==> src/rtl/time_tag_decoder_if.sv <==
// time_tag_decoder_if: word stream, tag outputs and counter bus between link and backend
interface time_tag_decoder_if #(parameter int SAT_W = 16);
  logic             in_valid;
  logic             in_ready;
  logic [127:0]     in_data;
  logic             out_valid;
  logic             out_ready;
  logic [127:0]     out_data;
  logic             tag_valid;
  logic [3:0]       tag_module;
  logic [47:0]      tag_period;
  logic             tag_seq_err;
  logic [47:0]      ref_period;
  logic             clear_counts;
  logic [SAT_W-1:0] frame_err_cnt;
  logic [SAT_W-1:0] seq_err_cnt;
  modport master (
    output in_valid, in_data, out_ready, clear_counts,
    input  in_ready, out_valid, out_data, tag_valid, tag_module, tag_period,
           tag_seq_err, ref_period, frame_err_cnt, seq_err_cnt
  );
  modport slave (
    input  in_valid, in_data, out_ready, clear_counts,
    output in_ready, out_valid, out_data, tag_valid, tag_module, tag_period,
           tag_seq_err, ref_period, frame_err_cnt, seq_err_cnt
  );
endinterface

==> src/rtl/time_tag_decoder.sv <==
// time_tag_decoder: validates framing, decodes time tags with per-module sequence tracking, forwards other words
module time_tag_decoder #(
  parameter int         SAT_W      = 16,
  parameter logic [3:0] REF_MODULE = 4'd0
) (
  input logic               clk,
  input logic               rst,
  time_tag_decoder_if.slave bus
);
  logic             in_ready;
  logic             accept;
  logic             frame_ok;
  logic             tag_fmt;
  logic             pad_zero;
  logic             is_tag;
  logic             is_bad;
  logic             is_fwd;
  logic [3:0]       mod;
  logic [47:0]      per;
  logic             seq_bad;
  logic [47:0]      last_q [16];
  logic [15:0]      seen_q;
  logic             out_valid_q, out_valid_d;
  logic [127:0]     out_data_q, out_data_d;
  logic             tag_valid_q;
  logic [3:0]       tag_module_q;
  logic [47:0]      tag_period_q;
  logic             tag_seq_err_q;
  logic [47:0]      ref_period_q;
  logic [SAT_W-1:0] frame_cnt_q, frame_cnt_d;
  logic [SAT_W-1:0] seq_cnt_q, seq_cnt_d;

  // Classify the accepted word and compute next state of the out stage and counters
  always_comb begin
    in_ready    = rst & (~out_valid_q | bus.out_ready);
    accept      = bus.in_valid & in_ready;
    frame_ok    = bus.in_data[127:123] == 5'h1f;
    tag_fmt     = ~bus.in_data[122] & ~bus.in_data[115];
    pad_zero    = bus.in_data[114:48] == 67'd0;
    mod         = bus.in_data[121:118];
    per         = bus.in_data[47:0];
    is_tag      = accept & frame_ok & tag_fmt & pad_zero;
    is_bad      = accept & (~frame_ok | (tag_fmt & ~pad_zero));
    is_fwd      = accept & frame_ok & ~tag_fmt;
    seq_bad     = seen_q[mod] & (per != last_q[mod] + 48'd1);
    out_valid_d = is_fwd ? 1'b1 : (out_valid_q & bus.out_ready) ? 1'b0 : out_valid_q;
    out_data_d  = is_fwd ? bus.in_data : out_data_q;
    frame_cnt_d = bus.clear_counts ? '0 : (is_bad & ~&frame_cnt_q) ? frame_cnt_q + SAT_W'(1) : frame_cnt_q;
    seq_cnt_d   = bus.clear_counts ? '0 : (is_tag & seq_bad & ~&seq_cnt_q) ? seq_cnt_q + SAT_W'(1) : seq_cnt_q;
  end

  // Out stage, tag outputs, seen flags, reference period and error counters
  always_ff @(posedge clk) begin
    if (!rst) begin
      out_valid_q   <= 1'b0;
      out_data_q    <= '0;
      tag_valid_q   <= 1'b0;
      tag_module_q  <= '0;
      tag_period_q  <= '0;
      tag_seq_err_q <= 1'b0;
      ref_period_q  <= '0;
      frame_cnt_q   <= '0;
      seq_cnt_q     <= '0;
      seen_q        <= '0;
    end else begin
      out_valid_q <= out_valid_d;
      out_data_q  <= out_data_d;
      tag_valid_q <= is_tag;
      frame_cnt_q <= frame_cnt_d;
      seq_cnt_q   <= seq_cnt_d;
      if (is_tag) begin
        tag_module_q  <= mod;
        tag_period_q  <= per;
        tag_seq_err_q <= seq_bad;
        seen_q[mod]   <= 1'b1;
        if (mod == REF_MODULE) ref_period_q <= per;
      end
    end
  end

  // Last period per module; only meaningful where the matching seen flag is set
  always_ff @(posedge clk) begin
    if (rst && is_tag) last_q[mod] <= per;
  end

  assign bus.in_ready      = in_ready;
  assign bus.out_valid     = out_valid_q;
  assign bus.out_data      = out_data_q;
  assign bus.tag_valid     = tag_valid_q;
  assign bus.tag_module    = tag_module_q;
  assign bus.tag_period    = tag_period_q;
  assign bus.tag_seq_err   = tag_seq_err_q;
  assign bus.ref_period    = ref_period_q;
  assign bus.frame_err_cnt = frame_cnt_q;
  assign bus.seq_err_cnt   = seq_cnt_q;
endmodule

==> src/flat_wrapper.sv <==
// flat-port wrapper written by rule: the top's interface ports become plain ports
module time_tag_decoder_flat 
#(
  parameter int         SAT_W      = 16,
  parameter logic [3:0] REF_MODULE = 4'd0
)
  (clk, rst, bus_in_valid, bus_in_data, bus_out_ready, bus_clear_counts, bus_in_ready, bus_out_valid, bus_out_data, bus_tag_valid, bus_tag_module, bus_tag_period, bus_tag_seq_err, bus_ref_period, bus_frame_err_cnt, bus_seq_err_cnt);
  time_tag_decoder_if #(.SAT_W(SAT_W)) bus_i ();
  input logic clk;
  input logic rst;
  input wire logic [$bits(bus_i.in_valid)-1:0] bus_in_valid;
  input wire logic [$bits(bus_i.in_data)-1:0] bus_in_data;
  input wire logic [$bits(bus_i.out_ready)-1:0] bus_out_ready;
  input wire logic [$bits(bus_i.clear_counts)-1:0] bus_clear_counts;
  output wire logic [$bits(bus_i.in_ready)-1:0] bus_in_ready;
  output wire logic [$bits(bus_i.out_valid)-1:0] bus_out_valid;
  output wire logic [$bits(bus_i.out_data)-1:0] bus_out_data;
  output wire logic [$bits(bus_i.tag_valid)-1:0] bus_tag_valid;
  output wire logic [$bits(bus_i.tag_module)-1:0] bus_tag_module;
  output wire logic [$bits(bus_i.tag_period)-1:0] bus_tag_period;
  output wire logic [$bits(bus_i.tag_seq_err)-1:0] bus_tag_seq_err;
  output wire logic [$bits(bus_i.ref_period)-1:0] bus_ref_period;
  output wire logic [$bits(bus_i.frame_err_cnt)-1:0] bus_frame_err_cnt;
  output wire logic [$bits(bus_i.seq_err_cnt)-1:0] bus_seq_err_cnt;
  assign bus_i.in_valid = bus_in_valid;
  assign bus_i.in_data = bus_in_data;
  assign bus_i.out_ready = bus_out_ready;
  assign bus_i.clear_counts = bus_clear_counts;
  assign bus_in_ready = bus_i.in_ready;
  assign bus_out_valid = bus_i.out_valid;
  assign bus_out_data = bus_i.out_data;
  assign bus_tag_valid = bus_i.tag_valid;
  assign bus_tag_module = bus_i.tag_module;
  assign bus_tag_period = bus_i.tag_period;
  assign bus_tag_seq_err = bus_i.tag_seq_err;
  assign bus_ref_period = bus_i.ref_period;
  assign bus_frame_err_cnt = bus_i.frame_err_cnt;
  assign bus_seq_err_cnt = bus_i.seq_err_cnt;
  time_tag_decoder #(.SAT_W(SAT_W), .REF_MODULE(REF_MODULE)) u_core (.clk(clk), .rst(rst), .bus(bus_i));
endmodule
==> config.mk <==
export PLATFORM = ihp-sg13g2
export DESIGN_NAME = time_tag_decoder_flat
export DESIGN_NICKNAME = d
export VERILOG_FILES = /design/src/rtl/time_tag_decoder_if.sv /design/src/rtl/time_tag_decoder.sv /design/src/flat_wrapper.sv
export SDC_FILE = /design/constraint.sdc
export NUM_CORES = 1
export LEC_CHECK = 0
export BUFFER_PORTS_ARGS = -buffer_cell sg13g2_buf_1
export CORE_MARGIN = 18
export CORE_UTILIZATION = 50
export CTS_CLUSTER_DIAMETER = 30
export CTS_CLUSTER_SIZE = 7
export DETAILED_ROUTE_END_ITERATION = 6
export GPL_ROUTABILITY_DRIVEN = 0
export PLACE_DENSITY = 0.71
export SLEW_MARGIN = 20
export SYNTH_ARGS = -nofsm -noshare
export SYNTH_HDL_FRONTEND = slang
export SYNTH_SLANG_ARGS = --single-unit
==> constraint.sdc <==
create_clock -name clk -period 3.55 [get_ports clk]
set_input_delay 0.1775 -clock clk [delete_from_list [all_inputs] [get_ports clk]]
set_output_delay 0.1775 -clock clk [all_outputs]
set_load 0.05 [all_outputs]
==> impl_metrics.toml, run 1 <==
[sta]
clock.fmax_ghz = 0.2899
setup_viol_count_final = 0
rsz0062_at_grt = "no"
timing.final.ws_setup_ns = 0.1003
skew_ns = 0.01561
worst_slew_pin_slew_ns = 0.8223
hold_viol_final = 0
maxSlewHeadroom_pct = 67.20
period_minus_slack_ns = 3.450
fin_crit_sh_pct = 97.17
drv_fanout = 2
timing.hold.ws_ns = 0.09657
drv_slew = 0

[synthesis]
synth-seq-area-share_pct = 57.56
synth_ff_type = "dfrbpq_1"
synth_mux_area_share_pct = 24.70
yosys_warnings = 1
synth_comb_area_leader = "multiplexers"
synth_cells = 3787
synth_compound_area_share_pct = 4.227
syn_area_sq_um = 89110
synthXorXnorAreaFrac_pct = 0.7819
synthDistinctLibCells = 37
syn_avg_cell_area_sq_um = 23.53
synthSimpleGateAreaFrac_pct = 7.644
ys_ff_latch = 1047

[setup_path]
rr_worst_depth = 17
critPathMaxStageDelay_ns = 0.38
cp_slowest_cell = "inv_1"
worstPathCellList = "dlygate4sd3_1, buf_1, nor4_1, nand4_1, nor3_1, nand4_1, nand3b_1, inv_1, nand2_1, or2_1, nor2_1, buf_2, buf_2, mux2_1"
crit_buf_inv = 5
timing.critical_path.from_type = "input port"
critPathTopFamily = "simple AND/OR/NAND/NOR gates"
reg2reg_from = "u_core.last_q[3][1]"
arrival_ns = 3.75
rr_endpoint = "u_core.bus.seq_err_cnt[3]"
endpoint_kind = "register"
worstPathRequired_ns = 3.85
worstSetupPathType = "in2reg"
reg2reg_slack_ns = 0.37
crit_fanout = 8

[drt]
drc = 0
via_per_inst = 5.918
wl_metal2_mm = 108.3
drtAntennaViolNets = 0
vias = 35722
dr_wl_metal4_mm = 8.894
wl_metal3_mm = 88.77
first_pass_iters = 5
wire_per_inst_um = 34.17
routed_wl_mm = 206.2
first_iter_violations = 2006

[final_layout]
final_nets = 5948
area_growth_pct = 36.63
final_cells = 6036
finalInstanceArea_sq_um = 121700
drive_above_1_share_pct = 10.95
fillers = 7157

[clock_tree]
cts_num_sinks = 1047
clock_path_buffers = 4
h-tree-depth = 6
cts-root-buf = "buf_16"
cts_tree = "built"
clock_latency_ns = 0.43
cts_buffers = 373
post-cts-setup-buffers = 0
clk_pin_slew_ns = 0.02

[placement]
dp_hpwl_mm = 145.8
dpl-instance-area_sq_um = 99850
dp_cells = 5335
io_buffers = 396
dp_slack_ns = -0.2972

[global_routing]
grt_pass1_vias = 37308
grt_pass1_wl_mm = 300.7
overflow = 0
antenna_found_initial = 2
grt_usage_pct = 12.40
grt_max_degree = 17

[run_status]
violations = "fanout limit"
status = "finished with violations"

[hold_path]
hold_end = "u_core.bus.out_data[45]"
hp-class = "in2reg"
min_from = "bus_in_data[45]"
hold-path-cell-count = 3

[floorplan]
rows = 111
die_area_sq_um = 209900
ioPinCount = 397
die_h_um = 458.2
start_util_pct = 50.34
core_sq_um = 177000
die_w_um = 458.2
well_tap_count = 0

[power]
powerDensity_nw_per_um2 = 330.4
p_leak_nw = 4571
ir_drop_uv = 5185

[run]
drv_cap = 0
## tightest hold or removal path, delay by kind of cell
kind / cells / cell delay, ns
buffers and inverters: 1 / 0.18
AOI/OAI and AO/OA: 1 / 0.06
and+or+nand+nor: 1 / 0.07
## flip-flops by register name, indices dropped and copies added, names as in the netlist
signal                    flops
u_core.last_q               768
u_core.bus.tag_valid          1
u_core.seen_q                16
u_core.bus.tag_period        48
u_core.bus.out_data         128
u_core.bus.out_valid          1
u_core.bus.tag_seq_err        1
u_core.bus.seq_err_cnt       16
u_core.bus.frame_err_cnt     16
u_core.bus.tag_module         4
u_core.bus.ref_period        48
## cell usage after synthesis (10+ instances only)
cell type  instances  area share [%]
a21oi_1          237             2.4
a21oi_2           10            0.16
a22oi_1           45            0.55
and2_1            25            0.25
and3_1            15            0.21
buf_1            310             2.5
buf_2             42            0.43
buf_4             25            0.41
buf_8             27            0.71
dfrbpq_1        1047              58
inv_1             98            0.60
mux2_1           753              15
mux4_1           219             9.4
nand2_1          499             4.1
nand2b_1          15            0.15
nand3_1           41            0.42
nand3b_1          15            0.21
nand4_1           26            0.32
nor2_1            53            0.43
nor2b_1           14            0.14
nor3_1            26            0.26
nor4_1            34            0.42
o21ai_1           95            0.97
or3_1             11            0.16
or4_1             13            0.21
xnor2_1           25            0.41
xor2_1            23            0.37
## final cells by class
| type | instances | area (sq um) | area share (%) |
|---|---|---|---|
| Clock buffer | 440 | 19150 | 15.73 |
| Timing Repair Buffer | 1019 | 8860 | 7.277 |
| Antenna cell | 2 | 10.89 | 0.008942 |
| Clock inverter | 154 | 1016 | 0.8346 |
| Sequential cell | 1047 | 51290 | 42.13 |
| Multi-Input combinational cell | 2229 | 33280 | 27.34 |
| Inverter | 98 | 533.4 | 0.4382 |
| Tie cell | 1047 | 7599 | 6.241 |
## routing by layer
metal | vias up | track usage (%) | share of wire (%)
Metal1 | 17732 | - | -
Metal2 | 16875 | 30.19 | 53
Metal3 | 1074 | 19.65 | 43
Metal4 | 41 | 0.8036 | 4.3
Metal5 | - | 0 | 0.12
## power breakdown
group / switching, mW / internal [mW]
clock: 5.91 / 17.4
sequential: 0.00189 / 15.9
combinational: 0.562 / 0.431
## cell families after synthesis
kind of cell              Yosys count
AOI/OAI and AO/OA                 396
xor gates and xnor gates           48
buffers and inverters             510
DFF                              1047
muxes                             972
other                               1
and+or+nand+nor                   813
## through the flow
step / TNS [ns] / utilization [%] / total power [mW]
finish: 0 / 68.77 / 40.23
detailed placement: -3.353 / 56.40 / 16.92
CTS: 0 / 68.77 / 40.16
floorplan: 0 / - / 16.71
global route: 0 / 68.77 / 40.88
global placement: -2.628 / 56.40 / 16.91
## cell usage in the layout (no fill, tap or decap), types with 95 or more instances in the layout
cell           Yosys  routed
a21oi_1          237     237
buf_1            310     783
buf_16             8     403
buf_2             42     104
dfrbpq_1        1047    1047
dlygate4sd3_1      0     105
inv_1             98     180
mux2_1           753     753
mux4_1           219     219
nand2_1          499     499
o21ai_1           95      95
tiehi              1    1047
## timing repair
action	4_1_cts	5_1_grt
resized for setup	0	0
endpoints found under the setup margin	0	8
hold buffers	105	0
hold endpoints to repair	149	0
## how the worst max path moves through the flow
stage / startpoint / endpoint / slack [ns] / cells after the start
2_1_floorplan: bus_in_data[118] / u_core.bus.seq_err_cnt[7] / 0.90 / 19
3_3_place_gp: bus_in_data[118] / u_core.bus.seq_err_cnt[4] / -0.23 / 21
3_5_place_dp: bus_in_data[118] / u_core.bus.seq_err_cnt[3] / -0.30 / 21
4_1_cts: bus_in_data[118] / u_core.bus.seq_err_cnt[3] / 0.19 / 21
5_1_grt: bus_in_data[118] / u_core.bus.seq_err_cnt[10] / 0.02 / 21
6_report: bus_in_data[94] / u_core.last_q[5][28] / 0.10 / 14
(Power assumes the default switching activity.)
==> run 2, diff against run 1 <==
- ABC_AREA: not set -> 1
==> impl_metrics.toml, run 2 <==
[run_status]
status = "finished with violations"
violations = "fanout limit, setup timing"

[power]
power.share.switching_pct = 16.20
p_int_mw = 33.63
sequentialPowerShare_pct = 39.7
power_mw = 40.13
combPwrFrac_pct = 2.0
clkPwrFrac_pct = 58.3
ir_drop_uv = 6970
p_leak_nw = 3971
p_sw_mw = 6.501
powerDensity_nw_per_um2 = 330.0

[floorplan]
core_sq_um = 168300
well_tap_count = 0
rows = 108
start_util_pct = 50.57
die_area_sq_um = 201200
die_w_um = 448.6
die_h_um = 448.6
ioPinCount = 397

[final_layout]
largest_reg_flops = 768
area_growth_pct = 42.88
fin_util_pct = 72.25
finalInstanceArea_sq_um = 121600
mostFrequentLayoutCell = "buf_1"
final_cells = 7643
final_cell_mix = "buf_1 (1,279), nand2_1 (1,056), tiehi (1,047)"
drive_above_1_share_pct = 9.290
max_flop_register = "u_core.last_q"
diodes = 0
final_nets = 7558

[sta]
worst_slew_pin_slew_ns = 0.4245
maxSlewHeadroom_pct = 83.07
hold_viol_final = 0
drv_slew = 0
skew_ns = 0.01194
period_minus_slack_ns = 4.602
setup_viol_count_final = 17
rsz0062_at_grt = "yes"
drv_fanout = 1
fin_crit_sh_pct = 129.6
clock.fmax_ghz = 0.2173
timing.final.ws_setup_ns = -1.052
tns_ns = -16.98

[setup_path]
critPathMaxStageDelay_ns = 0.18
crit_fanout = 8
cp_slowest_cell = "buf_1"
worstSetupPathType = "in2reg"
timing.critical_path.from_type = "input port"
endpoint_kind = "register"
rr_endpoint = "u_core.bus.tag_seq_err"
reg2reg_from = "u_core.last_q[15][1]"
worstPathRequired_ns = 3.84
rr_worst_depth = 42
arrival_ns = 4.89
reg2reg_slack_ns = -1.01
cpMostUsedCell = "buf_2"

[drt]
via_per_inst = 5.747
wl_metal3_mm = 93.69
wire_per_inst_um = 27.81
first_iter_violations = 2780
vias = 43925
drtAntennaViolNets = 0
dr_wl_metal4_mm = 12.33
wl_metal2_mm = 106.0
routed_wl_mm = 212.6
first_pass_iters = 5
drc = 0

[placement]
dpl-instance-area_sq_um = 99090
io_buffers = 396
dp_cells = 6911
dp_hpwl_mm = 152.1

[hold_path]
hold_end = "u_core.bus.ref_period[31]"
hold-path-cell-count = 3
min_from = "bus_in_data[31]"
hp-class = "in2reg"

[global_routing]
overflow = 0
antenna_found_initial = 1
grt_max_degree = 17
grt_pass1_vias = 43938
grt_pass1_wl_mm = 320.3
grt_usage_pct = 13.33

[synthesis]
synth_area_leaders = "dfrbpq_1 (60%), o21ai_1 (10%), nand2_1 (9.1%)"
synth_most_common_cell = "nand2_1"
ys_top_cells_by_count = "nand2_1 (1,072), dfrbpq_1 (1,047), o21ai_1 (959)"
synthDistinctLibCells = 33
synth_ff_type = "dfrbpq_1"
synth-seq-area-share_pct = 60.27
yosys_warnings = 1
synth_top_area_cell = "dfrbpq_1"
syn_area_sq_um = 85120
synth_cells = 4983
netlist.area_leader.share_pct = 60.27
ys_ff_latch = 1047
syn_avg_cell_area_sq_um = 17.08

[clock_tree]
cts_num_sinks = 1047
clock_path_buffers = 4
cts_buffers = 377
clock_latency_ns = 0.43
h-tree-depth = 6
cts_tree = "built"
clk_pin_slew_ns = 0.02
cts-root-buf = "buf_16"

[run]
drv_cap = 0
-- run 2: cell types whose count changed after synthesis, sizes merged, moves of 23 or more --
cell | previous run | this run
mux2 | 753 | 0
o21ai | 95 | 959
buf | 412 | 474
nand2 | 501 | 1092
mux4 | 219 | 0
xnor2 | 25 | 69
inv | 98 | 239
a21oi | 247 | 340
xor2 | 23 | 0
nor2 | 53 | 143
a22oi | 45 | 414
-- run 2: worst max path at each step --
stage                               from                         end  slack (ns)
finish                  bus_in_data[119]      u_core.bus.tag_seq_err       -1.05
global route        u_core.last_q[10][1]   u_core.bus.seq_err_cnt[1]       -1.37
CTS                 u_core.last_q[11][2]   u_core.bus.seq_err_cnt[1]       -0.97
detailed placement      bus_in_data[119]  u_core.bus.seq_err_cnt[12]       -1.63
global placement        bus_in_data[118]  u_core.bus.seq_err_cnt[12]       -1.39
floorplan               bus_in_data[119]   u_core.bus.seq_err_cnt[1]       -0.70
-- run 2: through the flow --
stage | worst slack [ns] | hold slack (ns)
after global routing | -1.370 | 0.02584
final | -1.052 | 0.09025
after floorplan | -0.7032 | 0.2619
after global placement | -1.392 | 0.2741
after detailed placement | -1.626 | 0.2757
after CTS | -0.9724 | 0.001957
-- run 2: layout make-up --
| cell class | count | area (sq um) |
|---|---|---|
| multi-input cells | 3222 | 28630 |
| fillers | 7063 | 46710 |
| flip-flops and latches | 1047 | 51300 |
| clock buffers | 446 | 19250 |
| repair buffers | 1491 | 12460 |
| tie cells | 1047 | 7599 |
| clock inverters | 151 | 1018 |
| inverters | 239 | 1354 |
-- run 2: layer usage --
metal | GRT usage [%] | up-vias | part of all wire [%]
Metal1 | - | 21930 | -
Metal2 | 32.38 | 20253 | 50
Metal3 | 21.36 | 1699 | 44
Metal4 | 0.5965 | 43 | 5.8
Metal5 | 0.07874 | - | 0.25
-- run 2: kinds of logic (layout without fill, tap and decap cells) --
| family | after synthesis | in the layout | synth area share [%] |
|---|---|---|---|
| DFF | 1047 | 1047 | 60.27 |
| other | 1 | 1047 | 0.008528 |
| AOI/OAI and AO/OA | 1715 | 1715 | 19.16 |
| and+or+nand+nor | 1438 | 1438 | 13.15 |
| buffers and inverters | 713 | 2327 | 6.232 |
| xor gates and xnor gates | 69 | 69 | 1.177 |
-- run 2: critical path, delay by kind of cell --
family	cells	cell delay, ns
buffers and inverters	21	2.59
AO/OA/AOI/OAI	3	0.21
AND/OR/NAND/NOR	19	1.71
XOR/XNOR	1	0.17
-- run 2: power groups by stage --
stage          Sequential (mW)  Combinational [mW]  Clock (mW)
3_3_place_gp              16.0               0.677           0
5_1_grt                   15.9               0.894        24.0
6_report                  15.9               0.814        23.4
3_5_place_dp              16.0               0.683           0
2_1_floorplan             16.1               0.419           0
4_1_cts                   15.9               0.771        23.4
-- run 2: timing repair --
item,4_1_cts,5_1_grt
pin swaps,25,49
setup buffers,24,6
setup endpoints to repair,17,103
hold buffers,119,0
endpoints found under the hold margin,210,0
resized for setup,22,17
==> run 3, diff against run 2 <==
- CORE_MARGIN: 18 -> 20
==> impl_metrics.toml, run 3 (synthesis results as in run 2) <==
[run_status]
status = "finished with violations"
violations = "fanout limit, setup timing"

[drt]
first_iter_violations = 2735
wire_per_inst_um = 28.23
via_per_inst = 5.775
drtAntennaViolNets = 0
first_pass_iters = 5
vias = 44385
drc = 0
routed_wl_mm = 217.0

[sta]
skew_ns = 0.01526
worst_slew_pin_slew_ns = 0.4924
maxSlewHeadroom_pct = 80.36
hold_viol_final = 0
tns_ns = -19.87
drv_slew = 0
period_minus_slack_ns = 4.787
setup_viol_count_final = 17
timing.final.ws_setup_ns = -1.237
drv_fanout = 1
fin_crit_sh_pct = 134.8
rsz0062_at_grt = "yes"
clock.fmax_ghz = 0.2089

[clock_tree]
cts_buffers = 384
clk_pin_slew_ns = 0.02
h-tree-depth = 6
cts_num_sinks = 1047
cts-root-buf = "buf_16"
clock_path_buffers = 4
cts_tree = "built"
clock_latency_ns = 0.43

[floorplan]
die_area_sq_um = 204800
rows = 108
start_util_pct = 50.57
well_tap_count = 0
die_w_um = 452.6
core_sq_um = 168300
ioPinCount = 397
die_h_um = 452.6

[power]
p_leak_nw = 3949
power_mw = 40.40
powerDensity_nw_per_um2 = 330.6
ir_drop_uv = 16280

[global_routing]
grt_usage_pct = 13.37
grt_max_degree = 17
grt_pass1_wl_mm = 323.8
overflow = 0
antenna_found_initial = 0
grt_pass1_vias = 43719

[placement]
dp_hpwl_mm = 155.0
dp_slack_ns = -1.741
dpl-instance-area_sq_um = 99370
io_buffers = 396

[run]
drv_cap = 0

[setup_path]
crit_fanout = 8
arrival_ns = 5.09
crit_start = "bus_in_data[118]"
rr_endpoint = "u_core.bus.seq_err_cnt[1]"
reg2reg_from = "u_core.last_q[6][2]"
cpMostUsedCell = "buf_1"
critPathMaxStageDelay_ns = 0.22
worstSetupPathType = "in2reg"
cp_slowest_cell = "buf_1"
reg2reg_slack_ns = -1.12
rr_worst_depth = 43
timing.critical_path.from_type = "input port"
endpoint_kind = "register"
worstPathRequired_ns = 3.85

[final_layout]
area_growth_pct = 43.57
final_cell_mix = "buf_1 (1,303), nand2_1 (1,057), tiehi (1,047)"
finalInstanceArea_sq_um = 122200
fillers = 6978
diodes = 0
mostFrequentLayoutCell = "buf_1"
fin_util_pct = 72.60
largest_reg_flops = 768
regArea_sq_um = 51310
multiInputGateArea_sq_um = 28660
max_flop_register = "u_core.last_q"
final_nets = 7596
drive_above_1_share_pct = 9.849

[hold_path]
hp-class = "in2reg"
min_from = "bus_in_data[6]"
hold-path-cell-count = 4
hold_end = "u_core.bus.out_data[6]"
run 3: changes by cell type in the layout (fill, tap and decap cells not counted), sizes merged:
cell,delta
dlygate4sd3,-2
inv,+9
buf,+36
run 3: cell type report:
class	count	area share (%)
tie	1047	6.218
clock buffer	449	15.90
clock inverter	160	0.9146
sequential	1047	41.99
timing repair buffer	1522	10.42
multi-input combinational	3222	23.45
inverter	239	1.109
run 3: worst max-delay path, delay by kind of cell:
kind	cells	cell delay (ns)
buf+inv	20	2.49
simple gates	23	2.19
compound gates	2	0.21
run 3: repair_timing:
action | 4_1_cts | 5_1_grt
hold buffers | 117 | 0
gates resized for setup | 18 | 34
pin swaps | 40 | 50
endpoints found under the hold margin | 204 | 0
setup buffers | 24 | 7
endpoints found under the setup margin | 17 | 17
run 3: where the power goes:
group          internal (mW)  switching [mW]  total [mW]
Clock                   17.7            5.98        23.6
Combinational          0.222           0.599       0.822
Sequential              15.9         0.00362        15.9
Total                   33.8            6.58        40.4
run 3: how the worst max path moves through the flow:
stage / to / slack (ns)
after floorplan: u_core.bus.seq_err_cnt[1] / -0.70
after global placement: u_core.bus.seq_err_cnt[6] / -1.60
after detailed placement: u_core.bus.seq_err_cnt[5] / -1.74
after CTS: u_core.bus.seq_err_cnt[5] / -1.22
after global routing: u_core.bus.seq_err_cnt[5] / -1.49
final: u_core.bus.seq_err_cnt[1] / -1.24
run 3: through the flow:
stage               cells  hold slack, ns
finish               7686         0.09683
CTS                  7683        0.009686
floorplan            6029          0.2619
detailed placement   6936          0.2769
global placement     6936          0.2746
global route         7686         0.02369
run 3: layer usage:
layer / vias to the layer above / share of wire, % / routed length, um / GRT usage, %
Metal1: 22046 / - / - / -
Metal2: 20567 / 50 / 108900 / 32.53
Metal5: - / 0.15 / 322 / 0.05638
Metal4: 20 / 5.9 / 12840 / 0.6748
Metal3: 1752 / 44 / 94930 / 21.31
